[src/rtl/id_ex_hazard_reg_pkg.sv]
// Shared definitions for the ID/EX pipeline register with hazard handling.
//   - forwarding select codes driven on out_fwd_a/out_fwd_b
//   - stall FSM state encoding
//   - default bit positions of the load and reg-write flags in the control bundles
package id_ex_hazard_reg_pkg;

  // Operand source select codes.
  localparam logic [1:0] FWD_RF    = 2'b00;  // register file value
  localparam logic [1:0] FWD_EXMEM = 2'b10;  // result sitting in EX/MEM
  localparam logic [1:0] FWD_MEMWB = 2'b01;  // result sitting in MEM/WB

  // Stall FSM: StBubble is the cycle right after a stall, in which no new stall may be raised.
  typedef enum logic {
    StRun    = 1'b0,
    StBubble = 1'b1
  } hz_state_e;

  // Default flag positions inside the control bundles.
  localparam int unsigned MEM_READ_BIT_DEF     = 1;
  localparam int unsigned WB_REG_WRITE_BIT_DEF = 0;

endpackage

[src/rtl/id_ex_hazard_reg_if.sv]
// Bundle of every ID-side and EX-side signal of the ID/EX register.
//   master : the surrounding pipeline; drives in_* and observes out_*
//   slave  : the id_ex_hazard_reg block; observes in_* and drives out_*
// in_*  : ID instruction (valid, flush, control bundles, operands, register fields) plus the
//         EX/MEM and MEM/WB destination info used for forwarding
// out_* : registered EX instruction, combinational stall, forward selects, stall counter
interface id_ex_hazard_reg_if #(
  parameter int unsigned NB_data = 32,
  parameter int unsigned NB_addr = 5,
  parameter int unsigned NB_ex   = 8,
  parameter int unsigned NB_mem  = 3,
  parameter int unsigned NB_wb   = 2,
  parameter int unsigned NB_cnt  = 16
);

  logic               in_valid;
  logic               in_flush;
  logic [NB_ex-1:0]   in_ex;
  logic [NB_mem-1:0]  in_mem;
  logic [NB_wb-1:0]   in_wb;
  logic [NB_data-1:0] in_reg1;
  logic [NB_data-1:0] in_reg2;
  logic [NB_data-1:0] in_inmediato;
  logic [NB_data-1:0] in_branch;
  logic [NB_addr-1:0] in_shamt;
  logic [NB_addr-1:0] in_rs;
  logic [NB_addr-1:0] in_rt;
  logic [NB_addr-1:0] in_rd;
  logic               in_exmem_reg_write;
  logic [NB_addr-1:0] in_exmem_rd;
  logic               in_memwb_reg_write;
  logic [NB_addr-1:0] in_memwb_rd;

  logic               out_valid;
  logic [NB_ex-1:0]   out_ex;
  logic [NB_mem-1:0]  out_mem;
  logic [NB_wb-1:0]   out_wb;
  logic [NB_data-1:0] out_reg1;
  logic [NB_data-1:0] out_reg2;
  logic [NB_data-1:0] out_inmediato;
  logic [NB_data-1:0] out_branch;
  logic [NB_addr-1:0] out_shamt;
  logic [NB_addr-1:0] out_rs;
  logic [NB_addr-1:0] out_rt;
  logic [NB_addr-1:0] out_rd;
  logic               out_stall;
  logic [1:0]         out_fwd_a;
  logic [1:0]         out_fwd_b;
  logic [NB_cnt-1:0]  out_stall_count;

  modport master (
    output in_valid, in_flush, in_ex, in_mem, in_wb, in_reg1, in_reg2, in_inmediato, in_branch,
           in_shamt, in_rs, in_rt, in_rd, in_exmem_reg_write, in_exmem_rd, in_memwb_reg_write,
           in_memwb_rd,
    input  out_valid, out_ex, out_mem, out_wb, out_reg1, out_reg2, out_inmediato, out_branch,
           out_shamt, out_rs, out_rt, out_rd, out_stall, out_fwd_a, out_fwd_b, out_stall_count
  );

  modport slave (
    input  in_valid, in_flush, in_ex, in_mem, in_wb, in_reg1, in_reg2, in_inmediato, in_branch,
           in_shamt, in_rs, in_rt, in_rd, in_exmem_reg_write, in_exmem_rd, in_memwb_reg_write,
           in_memwb_rd,
    output out_valid, out_ex, out_mem, out_wb, out_reg1, out_reg2, out_inmediato, out_branch,
           out_shamt, out_rs, out_rt, out_rd, out_stall, out_fwd_a, out_fwd_b, out_stall_count
  );

endinterface

[src/rtl/id_ex_hazard_reg_forward_unit.sv]
// Forwarding select for one EX operand.
//   en              : EX holds a valid instruction and forwarding is enabled
//   src             : source register field of the EX instruction
//   exmem_reg_write : EX/MEM will write a register
//   exmem_rd        : EX/MEM destination register
//   memwb_reg_write : MEM/WB will write a register
//   memwb_rd        : MEM/WB destination register
//   sel             : FWD_RF / FWD_EXMEM / FWD_MEMWB
module id_ex_hazard_reg_forward_unit
  import id_ex_hazard_reg_pkg::*;
#(
  parameter int unsigned NB_addr = 5
) (
  input  logic               en,
  input  logic [NB_addr-1:0] src,
  input  logic               exmem_reg_write,
  input  logic [NB_addr-1:0] exmem_rd,
  input  logic               memwb_reg_write,
  input  logic [NB_addr-1:0] memwb_rd,
  output logic [1:0]         sel
);

  always_comb begin
    sel = FWD_RF;
    if (en) begin
      // EX/MEM is the younger result, so it wins over MEM/WB. $zero is never forwarded.
      if (exmem_reg_write && (exmem_rd != '0) && (exmem_rd == src)) begin
        sel = FWD_EXMEM;
      end else if (memwb_reg_write && (memwb_rd != '0) && (memwb_rd == src)) begin
        sel = FWD_MEMWB;
      end
    end
  end

endmodule

[src/rtl/id_ex_hazard_reg.sv]
// ID/EX pipeline register of the MIPS pipeline with load-use stall and flush support.
//   clk   : rising-edge clock
//   reset : asynchronous active-low reset
//   bus   : slave side of id_ex_hazard_reg_if
//     in_*  from ID (instruction, flush) and from EX/MEM, MEM/WB (forwarding info)
//     out_* registered EX instruction; out_stall (combinational) holds PC and IF/ID;
//           out_fwd_a/b operand selects; out_stall_count saturating stall counter
// A load in EX whose rt is read by the instruction in ID costs exactly one stall cycle, during
// which a bubble is inserted into EX. A flush or an invalid ID slot also inserts a bubble.
module id_ex_hazard_reg
  import id_ex_hazard_reg_pkg::*;
#(
  parameter int unsigned NB_data          = 32,
  parameter int unsigned NB_addr          = 5,
  parameter int unsigned NB_ex            = 8,
  parameter int unsigned NB_mem           = 3,
  parameter int unsigned NB_wb            = 2,
  parameter int unsigned MEM_READ_BIT     = MEM_READ_BIT_DEF,
  parameter int unsigned WB_REG_WRITE_BIT = WB_REG_WRITE_BIT_DEF,
  parameter bit          FWD_EN           = 1'b1,
  parameter int unsigned NB_cnt           = 16
) (
  input logic            clk,
  input logic            reset,
  id_ex_hazard_reg_if.slave bus
);

  // Flag positions must fall inside their bundles.
  if (MEM_READ_BIT >= NB_mem) begin : g_bad_mem_read_bit
    $error("MEM_READ_BIT outside the mem bundle");
  end
  if (WB_REG_WRITE_BIT >= NB_wb) begin : g_bad_wb_reg_write_bit
    $error("WB_REG_WRITE_BIT outside the wb bundle");
  end

  hz_state_e state_q;

  logic load_use;
  logic stall;
  logic load_bubble;
  logic fwd_en;

  always_comb begin
    load_use = bus.out_valid & bus.out_mem[MEM_READ_BIT] & (bus.out_rt != '0) &
               ((bus.out_rt == bus.in_rs) | (bus.out_rt == bus.in_rt)) & bus.in_valid;
    // Only one stall per load: the cycle after a stall never stalls again.
    stall       = (state_q == StRun) & load_use & ~bus.in_flush;
    load_bubble = stall | bus.in_flush | ~bus.in_valid;
    fwd_en      = bus.out_valid & FWD_EN;
  end

  assign bus.out_stall = stall;

  always_ff @(posedge clk or negedge reset) begin
    if (!reset) begin
      state_q             <= StRun;
      bus.out_valid       <= 1'b0;
      bus.out_ex          <= '0;
      bus.out_mem         <= '0;
      bus.out_wb          <= '0;
      bus.out_reg1        <= '0;
      bus.out_reg2        <= '0;
      bus.out_inmediato   <= '0;
      bus.out_branch      <= '0;
      bus.out_shamt       <= '0;
      bus.out_rs          <= '0;
      bus.out_rt          <= '0;
      bus.out_rd          <= '0;
      bus.out_stall_count <= '0;
    end else begin
      state_q <= stall ? StBubble : StRun;

      // A bubble only kills the controls; datapath fields are captured regardless.
      bus.out_valid <= ~load_bubble;
      bus.out_ex    <= load_bubble ? '0 : bus.in_ex;
      bus.out_mem   <= load_bubble ? '0 : bus.in_mem;
      bus.out_wb    <= load_bubble ? '0 : bus.in_wb;

      bus.out_reg1      <= bus.in_reg1;
      bus.out_reg2      <= bus.in_reg2;
      bus.out_inmediato <= bus.in_inmediato;
      bus.out_branch    <= bus.in_branch;
      bus.out_shamt     <= bus.in_shamt;
      bus.out_rs        <= bus.in_rs;
      bus.out_rt        <= bus.in_rt;
      bus.out_rd        <= bus.in_rd;

      if (stall && (bus.out_stall_count != '1)) begin
        bus.out_stall_count <= bus.out_stall_count + NB_cnt'(1);
      end
    end
  end

  id_ex_hazard_reg_forward_unit #(
    .NB_addr (NB_addr)
  ) u_fwd_a (
    .en              (fwd_en),
    .src             (bus.out_rs),
    .exmem_reg_write (bus.in_exmem_reg_write),
    .exmem_rd        (bus.in_exmem_rd),
    .memwb_reg_write (bus.in_memwb_reg_write),
    .memwb_rd        (bus.in_memwb_rd),
    .sel             (bus.out_fwd_a)
  );

  id_ex_hazard_reg_forward_unit #(
    .NB_addr (NB_addr)
  ) u_fwd_b (
    .en              (fwd_en),
    .src             (bus.out_rt),
    .exmem_reg_write (bus.in_exmem_reg_write),
    .exmem_rd        (bus.in_exmem_rd),
    .memwb_reg_write (bus.in_memwb_reg_write),
    .memwb_rd        (bus.in_memwb_rd),
    .sel             (bus.out_fwd_b)
  );

endmodule

[src/flat_wrapper.sv]
// flat-port wrapper written by rule: the top's interface ports become plain ports
module id_ex_hazard_reg_flat import id_ex_hazard_reg_pkg::*;
#(
  parameter int unsigned NB_data          = 32,
  parameter int unsigned NB_addr          = 5,
  parameter int unsigned NB_ex            = 8,
  parameter int unsigned NB_mem           = 3,
  parameter int unsigned NB_wb            = 2,
  parameter int unsigned MEM_READ_BIT     = MEM_READ_BIT_DEF,
  parameter int unsigned WB_REG_WRITE_BIT = WB_REG_WRITE_BIT_DEF,
  parameter bit          FWD_EN           = 1'b1,
  parameter int unsigned NB_cnt           = 16
)
  (clk, reset, bus_in_valid, bus_in_flush, bus_in_ex, bus_in_mem, bus_in_wb, bus_in_reg1, bus_in_reg2, bus_in_inmediato, bus_in_branch, bus_in_shamt, bus_in_rs, bus_in_rt, bus_in_rd, bus_in_exmem_reg_write, bus_in_exmem_rd, bus_in_memwb_reg_write, bus_in_memwb_rd, bus_out_valid, bus_out_ex, bus_out_mem, bus_out_wb, bus_out_reg1, bus_out_reg2, bus_out_inmediato, bus_out_branch, bus_out_shamt, bus_out_rs, bus_out_rt, bus_out_rd, bus_out_stall, bus_out_fwd_a, bus_out_fwd_b, bus_out_stall_count);
  id_ex_hazard_reg_if #(.NB_data(NB_data), .NB_addr(NB_addr), .NB_ex(NB_ex), .NB_mem(NB_mem), .NB_wb(NB_wb), .NB_cnt(NB_cnt)) bus_i ();
  input logic clk;
  input logic reset;
  input wire logic [$bits(bus_i.in_valid)-1:0] bus_in_valid;
  input wire logic [$bits(bus_i.in_flush)-1:0] bus_in_flush;
  input wire logic [$bits(bus_i.in_ex)-1:0] bus_in_ex;
  input wire logic [$bits(bus_i.in_mem)-1:0] bus_in_mem;
  input wire logic [$bits(bus_i.in_wb)-1:0] bus_in_wb;
  input wire logic [$bits(bus_i.in_reg1)-1:0] bus_in_reg1;
  input wire logic [$bits(bus_i.in_reg2)-1:0] bus_in_reg2;
  input wire logic [$bits(bus_i.in_inmediato)-1:0] bus_in_inmediato;
  input wire logic [$bits(bus_i.in_branch)-1:0] bus_in_branch;
  input wire logic [$bits(bus_i.in_shamt)-1:0] bus_in_shamt;
  input wire logic [$bits(bus_i.in_rs)-1:0] bus_in_rs;
  input wire logic [$bits(bus_i.in_rt)-1:0] bus_in_rt;
  input wire logic [$bits(bus_i.in_rd)-1:0] bus_in_rd;
  input wire logic [$bits(bus_i.in_exmem_reg_write)-1:0] bus_in_exmem_reg_write;
  input wire logic [$bits(bus_i.in_exmem_rd)-1:0] bus_in_exmem_rd;
  input wire logic [$bits(bus_i.in_memwb_reg_write)-1:0] bus_in_memwb_reg_write;
  input wire logic [$bits(bus_i.in_memwb_rd)-1:0] bus_in_memwb_rd;
  output wire logic [$bits(bus_i.out_valid)-1:0] bus_out_valid;
  output wire logic [$bits(bus_i.out_ex)-1:0] bus_out_ex;
  output wire logic [$bits(bus_i.out_mem)-1:0] bus_out_mem;
  output wire logic [$bits(bus_i.out_wb)-1:0] bus_out_wb;
  output wire logic [$bits(bus_i.out_reg1)-1:0] bus_out_reg1;
  output wire logic [$bits(bus_i.out_reg2)-1:0] bus_out_reg2;
  output wire logic [$bits(bus_i.out_inmediato)-1:0] bus_out_inmediato;
  output wire logic [$bits(bus_i.out_branch)-1:0] bus_out_branch;
  output wire logic [$bits(bus_i.out_shamt)-1:0] bus_out_shamt;
  output wire logic [$bits(bus_i.out_rs)-1:0] bus_out_rs;
  output wire logic [$bits(bus_i.out_rt)-1:0] bus_out_rt;
  output wire logic [$bits(bus_i.out_rd)-1:0] bus_out_rd;
  output wire logic [$bits(bus_i.out_stall)-1:0] bus_out_stall;
  output wire logic [$bits(bus_i.out_fwd_a)-1:0] bus_out_fwd_a;
  output wire logic [$bits(bus_i.out_fwd_b)-1:0] bus_out_fwd_b;
  output wire logic [$bits(bus_i.out_stall_count)-1:0] bus_out_stall_count;
  assign bus_i.in_valid = bus_in_valid;
  assign bus_i.in_flush = bus_in_flush;
  assign bus_i.in_ex = bus_in_ex;
  assign bus_i.in_mem = bus_in_mem;
  assign bus_i.in_wb = bus_in_wb;
  assign bus_i.in_reg1 = bus_in_reg1;
  assign bus_i.in_reg2 = bus_in_reg2;
  assign bus_i.in_inmediato = bus_in_inmediato;
  assign bus_i.in_branch = bus_in_branch;
  assign bus_i.in_shamt = bus_in_shamt;
  assign bus_i.in_rs = bus_in_rs;
  assign bus_i.in_rt = bus_in_rt;
  assign bus_i.in_rd = bus_in_rd;
  assign bus_i.in_exmem_reg_write = bus_in_exmem_reg_write;
  assign bus_i.in_exmem_rd = bus_in_exmem_rd;
  assign bus_i.in_memwb_reg_write = bus_in_memwb_reg_write;
  assign bus_i.in_memwb_rd = bus_in_memwb_rd;
  assign bus_out_valid = bus_i.out_valid;
  assign bus_out_ex = bus_i.out_ex;
  assign bus_out_mem = bus_i.out_mem;
  assign bus_out_wb = bus_i.out_wb;
  assign bus_out_reg1 = bus_i.out_reg1;
  assign bus_out_reg2 = bus_i.out_reg2;
  assign bus_out_inmediato = bus_i.out_inmediato;
  assign bus_out_branch = bus_i.out_branch;
  assign bus_out_shamt = bus_i.out_shamt;
  assign bus_out_rs = bus_i.out_rs;
  assign bus_out_rt = bus_i.out_rt;
  assign bus_out_rd = bus_i.out_rd;
  assign bus_out_stall = bus_i.out_stall;
  assign bus_out_fwd_a = bus_i.out_fwd_a;
  assign bus_out_fwd_b = bus_i.out_fwd_b;
  assign bus_out_stall_count = bus_i.out_stall_count;
  id_ex_hazard_reg #(.NB_data(NB_data), .NB_addr(NB_addr), .NB_ex(NB_ex), .NB_mem(NB_mem), .NB_wb(NB_wb), .MEM_READ_BIT(MEM_READ_BIT), .WB_REG_WRITE_BIT(WB_REG_WRITE_BIT), .FWD_EN(FWD_EN), .NB_cnt(NB_cnt)) u_core (.clk(clk), .reset(reset), .bus(bus_i));
endmodule
[config.mk]
export PLATFORM = asap7
export DESIGN_NAME = id_ex_hazard_reg_flat
export DESIGN_NICKNAME = d
export VERILOG_FILES = /design/src/rtl/id_ex_hazard_reg_pkg.sv /design/src/rtl/id_ex_hazard_reg_if.sv /design/src/rtl/id_ex_hazard_reg_forward_unit.sv /design/src/rtl/id_ex_hazard_reg.sv /design/src/flat_wrapper.sv
export SDC_FILE = /design/constraint.sdc
export NUM_CORES = 1
export LEC_CHECK = 0
export BUFFER_PORTS_ARGS = -buffer_cell BUFx2_ASAP7_75t_R
export CAP_MARGIN = 10
export CORE_ASPECT_RATIO = 0.75
export CORE_MARGIN = 1.2
export CORE_UTILIZATION = 40
export CORNER = WC
export DETAILED_ROUTE_END_ITERATION = 8
export GPL_ROUTABILITY_DRIVEN = 0
export PLACE_DENSITY_LB_ADDON = 0.2
export SLEW_MARGIN = 20
export SYNTH_ARGS = -nofsm -noshare
export SYNTH_HDL_FRONTEND = slang
export SYNTH_HIERARCHICAL = 1
export SYNTH_MINIMUM_KEEP_SIZE = 0
export SYNTH_SLANG_ARGS = --single-unit
[constraint.sdc]
# times in ps, capacitances in fF
create_clock -name clk -period 850 [get_ports clk]
set_clock_uncertainty 5 [all_clocks]
set_input_delay 127.5 -clock clk [delete_from_list [all_inputs] [get_ports clk]]
set_output_delay 127.5 -clock clk [all_outputs]
set_load 1 [all_outputs]
==> Yosys cells after proc, flatten, opt, wreduce, memory -nomap -nowiden <==
Index checks and enable logic that the tools add are counted.
{ "classes": {"eq_ne": 7, "n_reduce_logical": 10, "bitwise_logic": 13, "muxes": 10, "add_sub_neg": 1} }
{ "op_table": {"columns": ["op", "n"], "rows": [
  ["$eq A5 B5 Y1", 6],
  ["$add A16 B1 Y16 const B", 1],
  ["$ne A16 B16 Y1 const B", 1],
  ["$reduce_bool A5 Y1", 3],
  ["$mux W2", 5],
  ["$mux W8", 1],
  ["$logic_and A1 B1 Y1", 7],
  ["$and A1 B1 Y1", 6],
  ["$not A1 Y1", 4],
  ["$mux W1", 3],
  ["$mux W3", 1],
  ["$or A1 B1 Y1", 3]
]} }
{ "totals": {"register_bits": 179, "out_inout_bits": 183, "input_bits": 177} }

==> Longest topological paths before layout <==
Gate-level depths: netlist of run 1.
{ "logic_depth": {"depth_word": 9, "mapped_depth": 7, "depth_no_buf": 5} }

==> Cells and area by module <==
Netlist of run 1, hierarchy kept.
{ "modules_own_cells": {"columns": ["mod", "area_each_um2", "instances", "cells_per_inst", "seq_area_each_um2"], "rows": [
  ["id_ex_hazard_reg", 85.351, 1, 443, 67.855],
  ["id_ex_hazard_reg_forward_unit", 2.566, 2, 22, 0.000]
]} }

==> Least setup slack after synthesis of run 1 <==
Ideal clock, no wire load.
{ "synth_timing": {"kind": "input port to output port", "startpoint": "in bus_in_rt[2]", "endpoint": "out bus_out_stall", "stages": 5, "arrival_time_ps": 339.6, "t_required_ps": 717.5, "slack_ps": 377.9, "path_cell_list": "XOR2x2 -> AND5x1 -> OA211x2 -> BUFx3 -> BUFx6f"} }
{ "synth_via": {"elab_chain_len": 6} }
{ "synth_lines": {"columns": ["item", "line_no", "text"], "rows": [
  ["from (decl)", "flat_wrapper.sv:29", "input wire logic [$bits(bus_i.in_rt)-1:0] bus_in_rt;"],
  ["$eq A5 B5 Y1", "id_ex_hazard_reg.sv:45", "((bus.out_rt == bus.in_rs) | (bus.out_rt == bus.in_rt)) & bus.in_valid;"],
  ["$or A1 B1 Y1", "id_ex_hazard_reg.sv:45", null],
  ["$and A1 B1 Y1", "id_ex_hazard_reg.sv:44", "load_use = bus.out_valid & bus.out_mem[MEM_READ_BIT] & (bus.out_rt != '0) &"],
  ["$and A1 B1 Y1", "id_ex_hazard_reg.sv:45", null],
  ["$and A1 B1 Y1 (2 in series)", "id_ex_hazard_reg.sv:47", "stall = (state_q == StRun) & load_use & ~bus.in_flush;"],
  ["to (decl)", "flat_wrapper.sv:47", "output wire logic [$bits(bus_i.out_stall)-1:0] bus_out_stall;"]
]} }
No other way between the ends.

==> Worst setup path in the final report of run 1 <==
{ "layout_timing": {"startpoint": "reg, netlist name u_core/bus.out_rt[3]", "endpoint": "out bus_out_stall"} }
{ "layout_via": {"elab_chain_len": 6, "word_cells_on_any_way": 9, "cone_classes": "eq/ne: 2; bitwise: 6; reduce/logical: 1"} }
{ "layout_lines": {"columns": ["item", "line_no"], "rows": [
  ["$eq A5 B5 Y1 or $reduce_bool A5 Y1 (tied branches)", "id_ex_hazard_reg.sv:45, id_ex_hazard_reg.sv:44"],
  ["$or A1 B1 Y1 or $and A1 B1 Y1 (tied branches)", "id_ex_hazard_reg.sv:45, id_ex_hazard_reg.sv:44"],
  ["$and A1 B1 Y1 (*)", "id_ex_hazard_reg.sv:44"],
  ["$and A1 B1 Y1 (*)", "id_ex_hazard_reg.sv:45"],
  ["$and A1 B1 Y1 (*) (2 in series)", "id_ex_hazard_reg.sv:47"]
]} }
Every way passes the cells marked *; elsewhere a longest branch is shown, timed or not.

==> run summary, run 1 <==
CTS Buffer Depth -> 2
DP HPWL -> 1890 um
Mapped Area -> 90.5 um2
Worst R2R Start -> u_core/bus.out_stall_count[7]$_DFFE_PN0P_
Critical Path Fanout Max -> 19
RSZ-0062 raised after global routing -> no
Worst setup SP type -> flip-flop
Cell variety after synth -> 26
Rel. slew slack -> 36.5%
Yosys reg bits -> 179
# diodes -> 0
Slew @ Worst Pin -> 203 ps
Core box area -> 219 um2
CTS tree -> done
TNS Setup -> 0 ps
Post-Syn Area per Cell -> 0.186 um2
Clock latency on the worst-skew pair -> 125 ps
Max-slew violations -> 0
Crit path DAT -> 512 ps
Min-Delay Path Class -> in -> async
Remaining global-route overflow -> 0
Pwr dens -> 2650 nW/um2
Critical path required time -> 718 ps
DRT Pass-1 Iters -> 4
Share of layout cells above drive strength 1 -> 49.8%
Final period utilization -> 75.8%
Post-synth top cells -> 187 x INVx1, 179 x DFFASRHQNx1, 20 x XNOR2x2, 15 x AND2x2, 10 x XOR2x2
Initial Utilization -> 41.3%
Final std cell area, no fill -> 144 um2
Cell with the most instances after synthesis -> INVx1
Max cap viols -> 0
Routed Antenna Nets -> 0
Cell count after synthesis -> 487
FFs w/ async S/R, synth -> 100%
Critical path origin -> u_core/bus.out_rt[3]$_DFF_PN0_
Fmax -> 1550 MHz
Avg Vias per Cell -> 5.39
Clock buffer count from CTS -> 17
Final hold slack -> 16.4 ps
Post-route minimum period -> 644 ps
Vias -> 6982
Yosys top cell area share -> 75.0%
CTS sink count -> 179
CTS root buf -> BUFx4
Pin count of the biggest net entering global routing -> 97
Status -> complete, no violations
CP Cell Sequence -> XOR2x2, AND5x1, OA211x2, BUFx2
Die ar. -> 305 um2
Htree depth -> 4
PnR Total Power -> 381 uW
Leak -> 1.32 uW
Final wirelength -> 2470 um
CP max stage cell -> DFFASRHQNx1
Top Ports -> 360
Top FF cell, synth -> DFFASRHQNx1
# DRC -> 0
First-pass GRT wire length -> 3730 um
Yosys warns -> 35
Nets@finish -> 1366
Final number of hold-violating endpoints -> 0
Post-synthesis sequential area ratio -> 75.0%
Core Util, Final -> 65.6%
Post-place instance area -> 127 um2
Vias in the first global route -> 6902
Largest cells by area after synthesis -> DFFASRHQNx1 75%, INVx1 9.0%, XNOR2x2 3.5%
Leading area contributor after synthesis -> DFFASRHQNx1
Total track usage -> 9.86%
Clk pin slew, worst setup/hold paths -> 28 ps
Worst path max stage delay -> 116 ps
Initial DRC count -> 165
Synth-to-layout area growth -> 58.9%
Final setup fails -> 0
Site row count -> 47
Chip Height -> 15.4 um
Critical Path Sink Type -> output pin
Die width -> 19.8 um
CP Class -> reg -> out
Worst VDD drop -> 1.55 mV
DR WL/cell -> 1.91 um
I/O Buffers -> 359
## layout make-up
class                      instances  area [um2]
clock inverter                    13        2.36
tap                               94        2.74
multi-input combinational        115        13.9
tie                              179        7.83
sequential                       179        67.9
clock buffer                      19        3.65
timing repair buffer             509        37.2
fill                            1082        75.5
inverter                         188        8.24
## cells in the final DEF, fill, tap and decap left out, types with 6 or more instances in the layout
cell,count
AND2x2,15
AND3x1,6
AND5x1,8
BUFx10,17
BUFx2,507
DFFASRHQNx1,179
INVx1,187
INVx5,6
NOR2x1,8
OR4x1,8
TIEHIx1,179
XNOR2x1,9
XNOR2x2,20
XOR2x2,10
## routing by layer
| metal | part of all wire [%] | wire length (um) | vias to the layer above | GRT usage, % |
|---|---|---|---|---|
| M7 | 0 | 0 | - | 0 |
| M1 | - | - | 2578 | - |
| M2 | 31 | 763 | 3539 | 19.7 |
| M3 | 44 | 1090 | 668 | 18.4 |
| M4 | 16 | 396 | 197 | 5.72 |
| M6 | 0 | 0 | 0 | 0 |
| M5 | 8.8 | 217 | 0 | 5.36 |
## worst max-delay path: cells and delay by family, from the launching register on
kind / cells / cell delay, ps
xor gates and xnor gates: 1 / 64
buffers and inverters: 1 / 52
AOI/OAI and AO/OA: 1 / 88
DFF: 1 / 116
and+or+nand+nor: 1 / 62
## registers in the layout, indices dropped and copies added (netlist names)
| register | cells |
|---|---|
| u_core/bus.out_branch | 32 |
| u_core/bus.out_ex | 8 |
| u_core/state_q | 1 |
| u_core/bus.out_wb | 2 |
| u_core/bus.out_inmediato | 32 |
| u_core/bus.out_rd | 5 |
| u_core/bus.out_reg2 | 32 |
| u_core/bus.out_rs | 5 |
| u_core/bus.out_valid | 1 |
| u_core/bus.out_reg1 | 32 |
| u_core/bus.out_stall_count | 16 |
| u_core/bus.out_rt | 5 |
| u_core/bus.out_shamt | 5 |
| u_core/bus.out_mem | 3 |
## logic make-up after synthesis
kind of cell	Yosys count	share of synthesized area [%]
AO/OA/AOI/OAI	10	1.16
XOR/XNOR	39	7.06
buffers and inverters	192	9.60
flip-flops	179	75.0
other	1	0.0483
AND/OR/NAND/NOR	66	7.14
## where the power goes
part / internal (uW) / leakage [uW] / switching, uW
clock: 79.2 / 0.104 / 82.0
combinational: 28.8 / 0.766 / 25.3
sequential: 161 / 0.448 / 2.99
## worst paths after layout
path	endpoint	slack [ps]	cells after the start
min in group clk	u_core/bus.out_rd[0]$_DFF_PN0_	19	2
hold reg to reg	u_core/bus.out_stall_count[4]$_DFFE_PN0P_	87	1
hold / removal	u_core/bus.out_inmediato[28]$_DFF_PN0_	16	1
setup / recovery	bus_out_stall	206	4
max in group asynchronous	u_core/bus.out_stall_count[5]$_DFFE_PN0P_	598	2
setup reg to reg	u_core/bus.out_stall_count[12]$_DFFE_PN0P_	327	5
## stage by stage
stage	std cells	worst slack [ps]
2_1_floorplan	665	378
3_3_place_gp	1116	312
3_5_place_dp	1116	312
4_1_cts	1296	203
5_1_grt	1296	185
6_report	1296	206
## what timing repair did
| item | CTS | global route |
|---|---|---|
| setup buffers | 0 | 0 |
| hold buffers | 148 | 0 |
| hold endpoints to repair | 148 | 0 |
| gates resized for setup | 0 | 0 |
(Power assumes the default switching activity.)
==> run 2: changes to the inputs <==
==> constraint.sdc (replaced) <==
# times in ps, capacitances in fF
create_clock -name clk -period 610 [get_ports clk]
set_clock_uncertainty 5 [all_clocks]
set_input_delay 91.5 -clock clk [delete_from_list [all_inputs] [get_ports clk]]
set_output_delay 91.5 -clock clk [all_outputs]
set_load 1 [all_outputs]
==> run summary, run 2 (synthesis results as in run 1) <==
Status -> complete, no violations
Avg Vias per Cell -> 5.43
Final wirelength -> 2810 um
DP HPWL -> 1910 um
CTS Buffer Depth -> 2
Critical path required time -> 514 ps
Min-Delay Path Class -> in -> reg
Leak -> 1.47 uW
Share of layout cells above drive strength 1 -> 55.8%
Rel. slew slack -> 31.1%
# DRC -> 0
Max-slew violations -> 0
Layout fillers -> 981
Final number of hold-violating endpoints -> 0
CP Class -> reg -> out
Clk pin slew, worst setup/hold paths -> 29 ps
Part of the power in the clock network -> 40.7%
Routed Antenna Nets -> 0
Nets@finish -> 1532
Critical Path Sink Type -> output pin
Top Ports -> 360
Initial DRC count -> 174
Total track usage -> 10.5%
Synth-to-layout area growth -> 71.9%
Die ar. -> 305 um2
Fmax -> 1700 MHz
Final setup fails -> 0
Sw Share -> 29.4%
Worst VDD drop -> 1.90 mV
Reg power frac -> 42.4%
Post-route minimum period -> 588 ps
Pin count of the biggest net entering global routing -> 86
Die width -> 19.8 um
I/O Buffers -> 359
TNS Setup -> 0 ps
RSZ-0062 raised after global routing -> no
Core box area -> 219 um2
Worst setup SP type -> flip-flop
Most common cell after layout, fill and taps aside -> BUFx2
Vias -> 7943
Chip Height -> 15.4 um
Remaining global-route overflow -> 0
NetSw -> 159 uW
Pint -> 381 uW
Combinational share of power -> 16.9%
Htree depth -> 4
Site row count -> 47
Clock buffer count from CTS -> 17
CTS sink count -> 179
Slew @ Worst Pin -> 220 ps
Vias in the first global route -> 7419
DR WL/cell -> 1.92 um
Clock latency on the worst-skew pair -> 125 ps
Dpl cells -> 1117
DRT Pass-1 Iters -> 4
Final period utilization -> 96.4%
Crit path DAT -> 492 ps
Pwr dens -> 3480 nW/um2
Core Util, Final -> 71.0%
# diodes -> 0
CTS root buf -> BUFx4
Most frequent cells in the layout -> 673 x BUFx2, 187 x INVx1, 179 x DFFASRHQNx1, 179 x TIEHIx1, 20 x XNOR2x2
Critical Path Fanout Max -> 4
First-pass GRT wire length -> 3980 um
Max cap viols -> 0
Initial Utilization -> 41.3%
Layout Cells excl Fill -> 1462
Cts repair resizes -> 0
CTS tree -> done
## run 2: cell count changes in the layout (fill, tap and decap cells not counted)
cell          previous run  this run
INVx8                    3         4
BUFx10                  17        16
CKINVDCx8                2         1
BUFx5                    0         1
BUFx2                  507       673
INVx4                    0         1
CKINVDCx10               0         1
INVx5                    6         4
CKINVDCx6p67             1         0
BUFx3                    2         1
INVx3                    0         2
## run 2: metal layers
layer  GRT usage, %  routed length [um]  vias to the layer above
M6                0                   0                        0
M7                0                   0                        -
M1                -                   -                     2909
M4             5.35                 399                      219
M3             20.6                1350                      756
M5             5.31                 210                        0
M2             20.7                 854                     4059
## run 2: worst max-delay path, stage by stage (launching register included)
cell and delay (ps):
DFFASRHQNx1 117, INVx1 52, XNOR2x2 65, AND5x1 42, NAND2x1 19, AND3x2 40
BUFx2 29
## run 2: path summary, 6_finish.rpt
path                                                               to  cells after the start                                 startpoint  slack [ps]
min                                 u_core/bus.out_reg1[26]$_DFF_PN0_                      3                            bus_in_reg1[26]          10
min reg2reg                 u_core/bus.out_stall_count[4]$_DFFE_PN0P_                      1  u_core/bus.out_stall_count[4]$_DFFE_PN0P_          86
max in group asynchronous           u_core/bus.out_reg1[19]$_DFF_PN0_                      4                                      reset         378
min in group asynchronous          u_core/bus.out_branch[4]$_DFF_PN0_                      3                                      reset          16
max                                                  bus_out_fwd_b[0]                      6             u_core/bus.out_rt[0]$_DFF_PN0_          22
max reg2reg                u_core/bus.out_stall_count[10]$_DFFE_PN0P_                      5  u_core/bus.out_stall_count[7]$_DFFE_PN0P_          80
## run 2: final cells by class
class | instances | area, um2 | share of cell area (%)
Tap cell | 94 | 2.74 | 1.76
Timing Repair Buffer | 675 | 49.4 | 31.7
Tie cell | 179 | 7.83 | 5.03
Inverter | 188 | 8.24 | 5.29
Clock buffer | 18 | 3.44 | 2.21
Sequential cell | 179 | 67.9 | 43.6
Clock inverter | 14 | 2.22 | 1.42
Multi-Input combinational cell | 115 | 13.9 | 8.93
## run 2: power groups by stage
stage / clock, uW / combinational (uW) / sequential (uW)
2_1_floorplan: 0 / 23.6 / 234
3_3_place_gp: 0 / 62.1 / 234
3_5_place_dp: 0 / 62.6 / 234
4_1_cts: 223 / 82.6 / 229
5_1_grt: 230 / 96.4 / 230
6_report: 220 / 91.4 / 230
## run 2: what timing repair did
action	CTS	global route
endpoints found under the setup margin	1	0
setup buffers	1	0
hold buffers	232	80
endpoints found under the hold margin	241	105
## run 2: metrics by stage
stage	power, uW	area [um2]	hold WS, ps	setup WS [ps]
floorplan	257	98.3	58.3	140
global placement	296	127	85.2	102
detailed placement	297	127	87.0	97.0
CTS	535	150	-42.1	21.4
global route	557	156	2.25	2.89
finish	542	156	10.0	21.8
==> run 3: changes to the inputs <==
--- a/config.mk
+++ b/config.mk
@@ -17,6 +17,4 @@
 export SLEW_MARGIN = 20
 export SYNTH_ARGS = -nofsm -noshare
 export SYNTH_HDL_FRONTEND = slang
-export SYNTH_HIERARCHICAL = 1
-export SYNTH_MINIMUM_KEEP_SIZE = 0
 export SYNTH_SLANG_ARGS = --single-unit
==> run summary, run 3 <==
Cell with the most instances after synthesis -> INVx1
First-pass GRT wire length -> 4000 um
Wl on M2 -> 844 um
CP Cell Sequence -> BUFx3, BUFx2, XOR2x2, AND5x1, OA211x2, BUFx2
Placement Setup Slack -> 87.4 ps
Leak -> 1.49 uW
Post-place instance area -> 127 um2
CTS tree -> done
Yosys top cell area share -> 75.3%
Slew @ Worst Pin -> 196 ps
CTS root buf -> BUFx4
Initial Utilization -> 41.1%
Post-synthesis sequential area ratio -> 75.3%
Top Ports -> 360
DR WL M4 -> 480 um
CP top delay family -> buffers and inverters
Mapped Area -> 90.1 um2
Nets@finish -> 1536
Final hold slack -> 8.81 ps
Leading area contributor after synthesis -> DFFASRHQNx1
Critical Path Sink Type -> output pin
Yosys reg bits -> 179
CTS Buffer Depth -> 2
TNS Setup -> 0 ps
Most common cell after layout, fill and taps aside -> BUFx2
Most frequent cells in the layout -> 683 x BUFx2, 183 x INVx1, 179 x DFFASRHQNx1, 179 x TIEHIx1, 20 x XOR2x2
Post-Syn Area per Cell -> 0.189 um2
Clock buffer count from CTS -> 17
Critical Path Fanout Max -> 4
Final number of hold-violating endpoints -> 0
CTS sink count -> 179
Vias -> 7856
Largest cells by area after synthesis -> DFFASRHQNx1 75%, INVx1 8.9%, XOR2x2 3.6%
FFs w/ async S/R, synth -> 100%
I/O Buffers -> 359
Critical path required time -> 514 ps
DRT Pass-1 Iters -> 2
Rel. slew slack -> 38.8%
M3 WL -> 1260 um
Avg Vias per Cell -> 5.36
Synth-to-layout area growth -> 74.5%
DP HPWL -> 1930 um
Vias in the first global route -> 7193
Remaining global-route overflow -> 0
CP Class -> reg -> out
DR WL/cell -> 1.89 um
Cell count after synthesis -> 477
Clk pin slew, worst setup/hold paths -> 30 ps
Cell variety after synth -> 27
Pwr dens -> 3500 nW/um2
Final std cell area, no fill -> 157 um2
Setup WS post-layout -> 35.0 ps
Post-route minimum period -> 575 ps
Share of layout cells above drive strength 1 -> 56.9%
Pin count of the biggest net entering global routing -> 79
Fmax -> 1740 MHz
Initial DRC count -> 225
Max-slew violations -> 0
Crit path buffers/inverters -> 3
RSZ-0062 raised after global routing -> no
Post-synth top cells -> 183 x INVx1, 179 x DFFASRHQNx1, 20 x XOR2x2, 13 x AND2x2, 12 x XNOR2x2
Final period utilization -> 94.3%
Cts repair resizes -> 0
Most used cell, CP -> BUFx2
Max cap viols -> 0
Crit path DAT -> 478 ps
Worst setup SP type -> flip-flop
Die width -> 19.7 um
Top FF cell, synth -> DFFASRHQNx1
Clock latency on the worst-skew pair -> 126 ps
# diodes -> 0
Total track usage -> 10.6%
# DRC -> 0
Routed Antenna Nets -> 0
Die ar. -> 304 um2
Chip Height -> 15.4 um
Yosys warns -> 1
Final setup fails -> 0
Htree depth -> 4
CP max stage cell -> DFFASRHQNx1
Worst path max stage delay -> 99 ps
Worst VDD drop -> 1.65 mV
Status -> complete, no violations
Core box area -> 219 um2
Site row count -> 47
Final wirelength -> 2780 um
Min-Delay Path Class -> in -> reg
## run 3: worst paths after layout
| check | end | cells after the start | slack [ps] | start |
|---|---|---|---|---|
| worst max register to register | u_core.bus.out_ex[2]$_DFF_PN0_ | 8 | 51 | u_core.bus.out_rt[4]$_DFF_PN0_ |
| worst max-delay path | bus_out_stall | 6 | 35 | u_core.bus.out_rt[4]$_DFF_PN0_ |
| worst min-delay path | u_core.bus.out_branch[18]$_DFF_PN0_ | 3 | 9 | bus_in_branch[18] |
| max in group asynchronous | u_core.bus.out_inmediato[6]$_DFF_PN0_ | 4 | 361 | reset |
| worst min register to register | u_core.bus.out_stall_count[15]$_DFFE_PN0P_ | 1 | 87 | u_core.bus.out_stall_count[14]$_DFFE_PN0P_ |
| min in group asynchronous | u_core.bus.out_branch[28]$_DFF_PN0_ | 3 | 22 | reset |
## run 3: power by group
part | internal (uW) | switching [uW] | leakage (uW)
Clock | 110 | 119 | 0.106
Combinational | 52.0 | 39.4 | 0.933
Sequential | 225 | 4.49 | 0.448
## run 3: tightest hold or removal path, cell delays in order
cell	delay, ps
BUFx2	23
BUFx2	26
BUFx2	26
## run 3: kinds of logic (layout without fill, tap and decap cells)
logic type	Yosys count	count (layout)	synth area share [%]
AND/OR/NAND/NOR	61	61	6.70
other	1	179	0.0485
flip-flops	179	179	75.3
XOR/XNOR	43	43	7.83
AO/OA/AOI/OAI	4	4	0.518
buffers and inverters	189	906	9.62
## run 3: layout make-up
type,count,area [um2]
flip-flops and latches,179,67.9
fillers,973,62.0
repair buffers,690,50.5
multi-input cells,108,13.6
inverters,184,8.06
tie cells,179,7.83
clock buffers,18,3.54
clock inverters,14,3.13
well taps,94,2.74
## run 3: routing by layer
metal	vias to the layer above	GRT usage [%]	part of all wire (%)
M7	-	0	0
M3	771	19.6	46
M2	3990	21.5	30
M1	2894	-	-
M5	2	4.77	6.7
M4	199	7.18	17
M6	0	0	0
## run 3: repair_timing
item	CTS	global route
hold buffers	230	83
gates cloned	0	0
setup endpoints to repair	1	2
hold endpoints to repair	236	122
pin swaps	1	0
setup buffers	10	5
## run 3: metrics by stage
step / util (%) / total power (uW) / instances
2_1_floorplan: - / 258 / 655
3_3_place_gp: 57.7 / 296 / 1106
3_5_place_dp: 57.7 / 297 / 1106
4_1_cts: 68.8 / 545 / 1378
5_1_grt: 71.7 / 568 / 1466
6_report: 71.7 / 551 / 1466
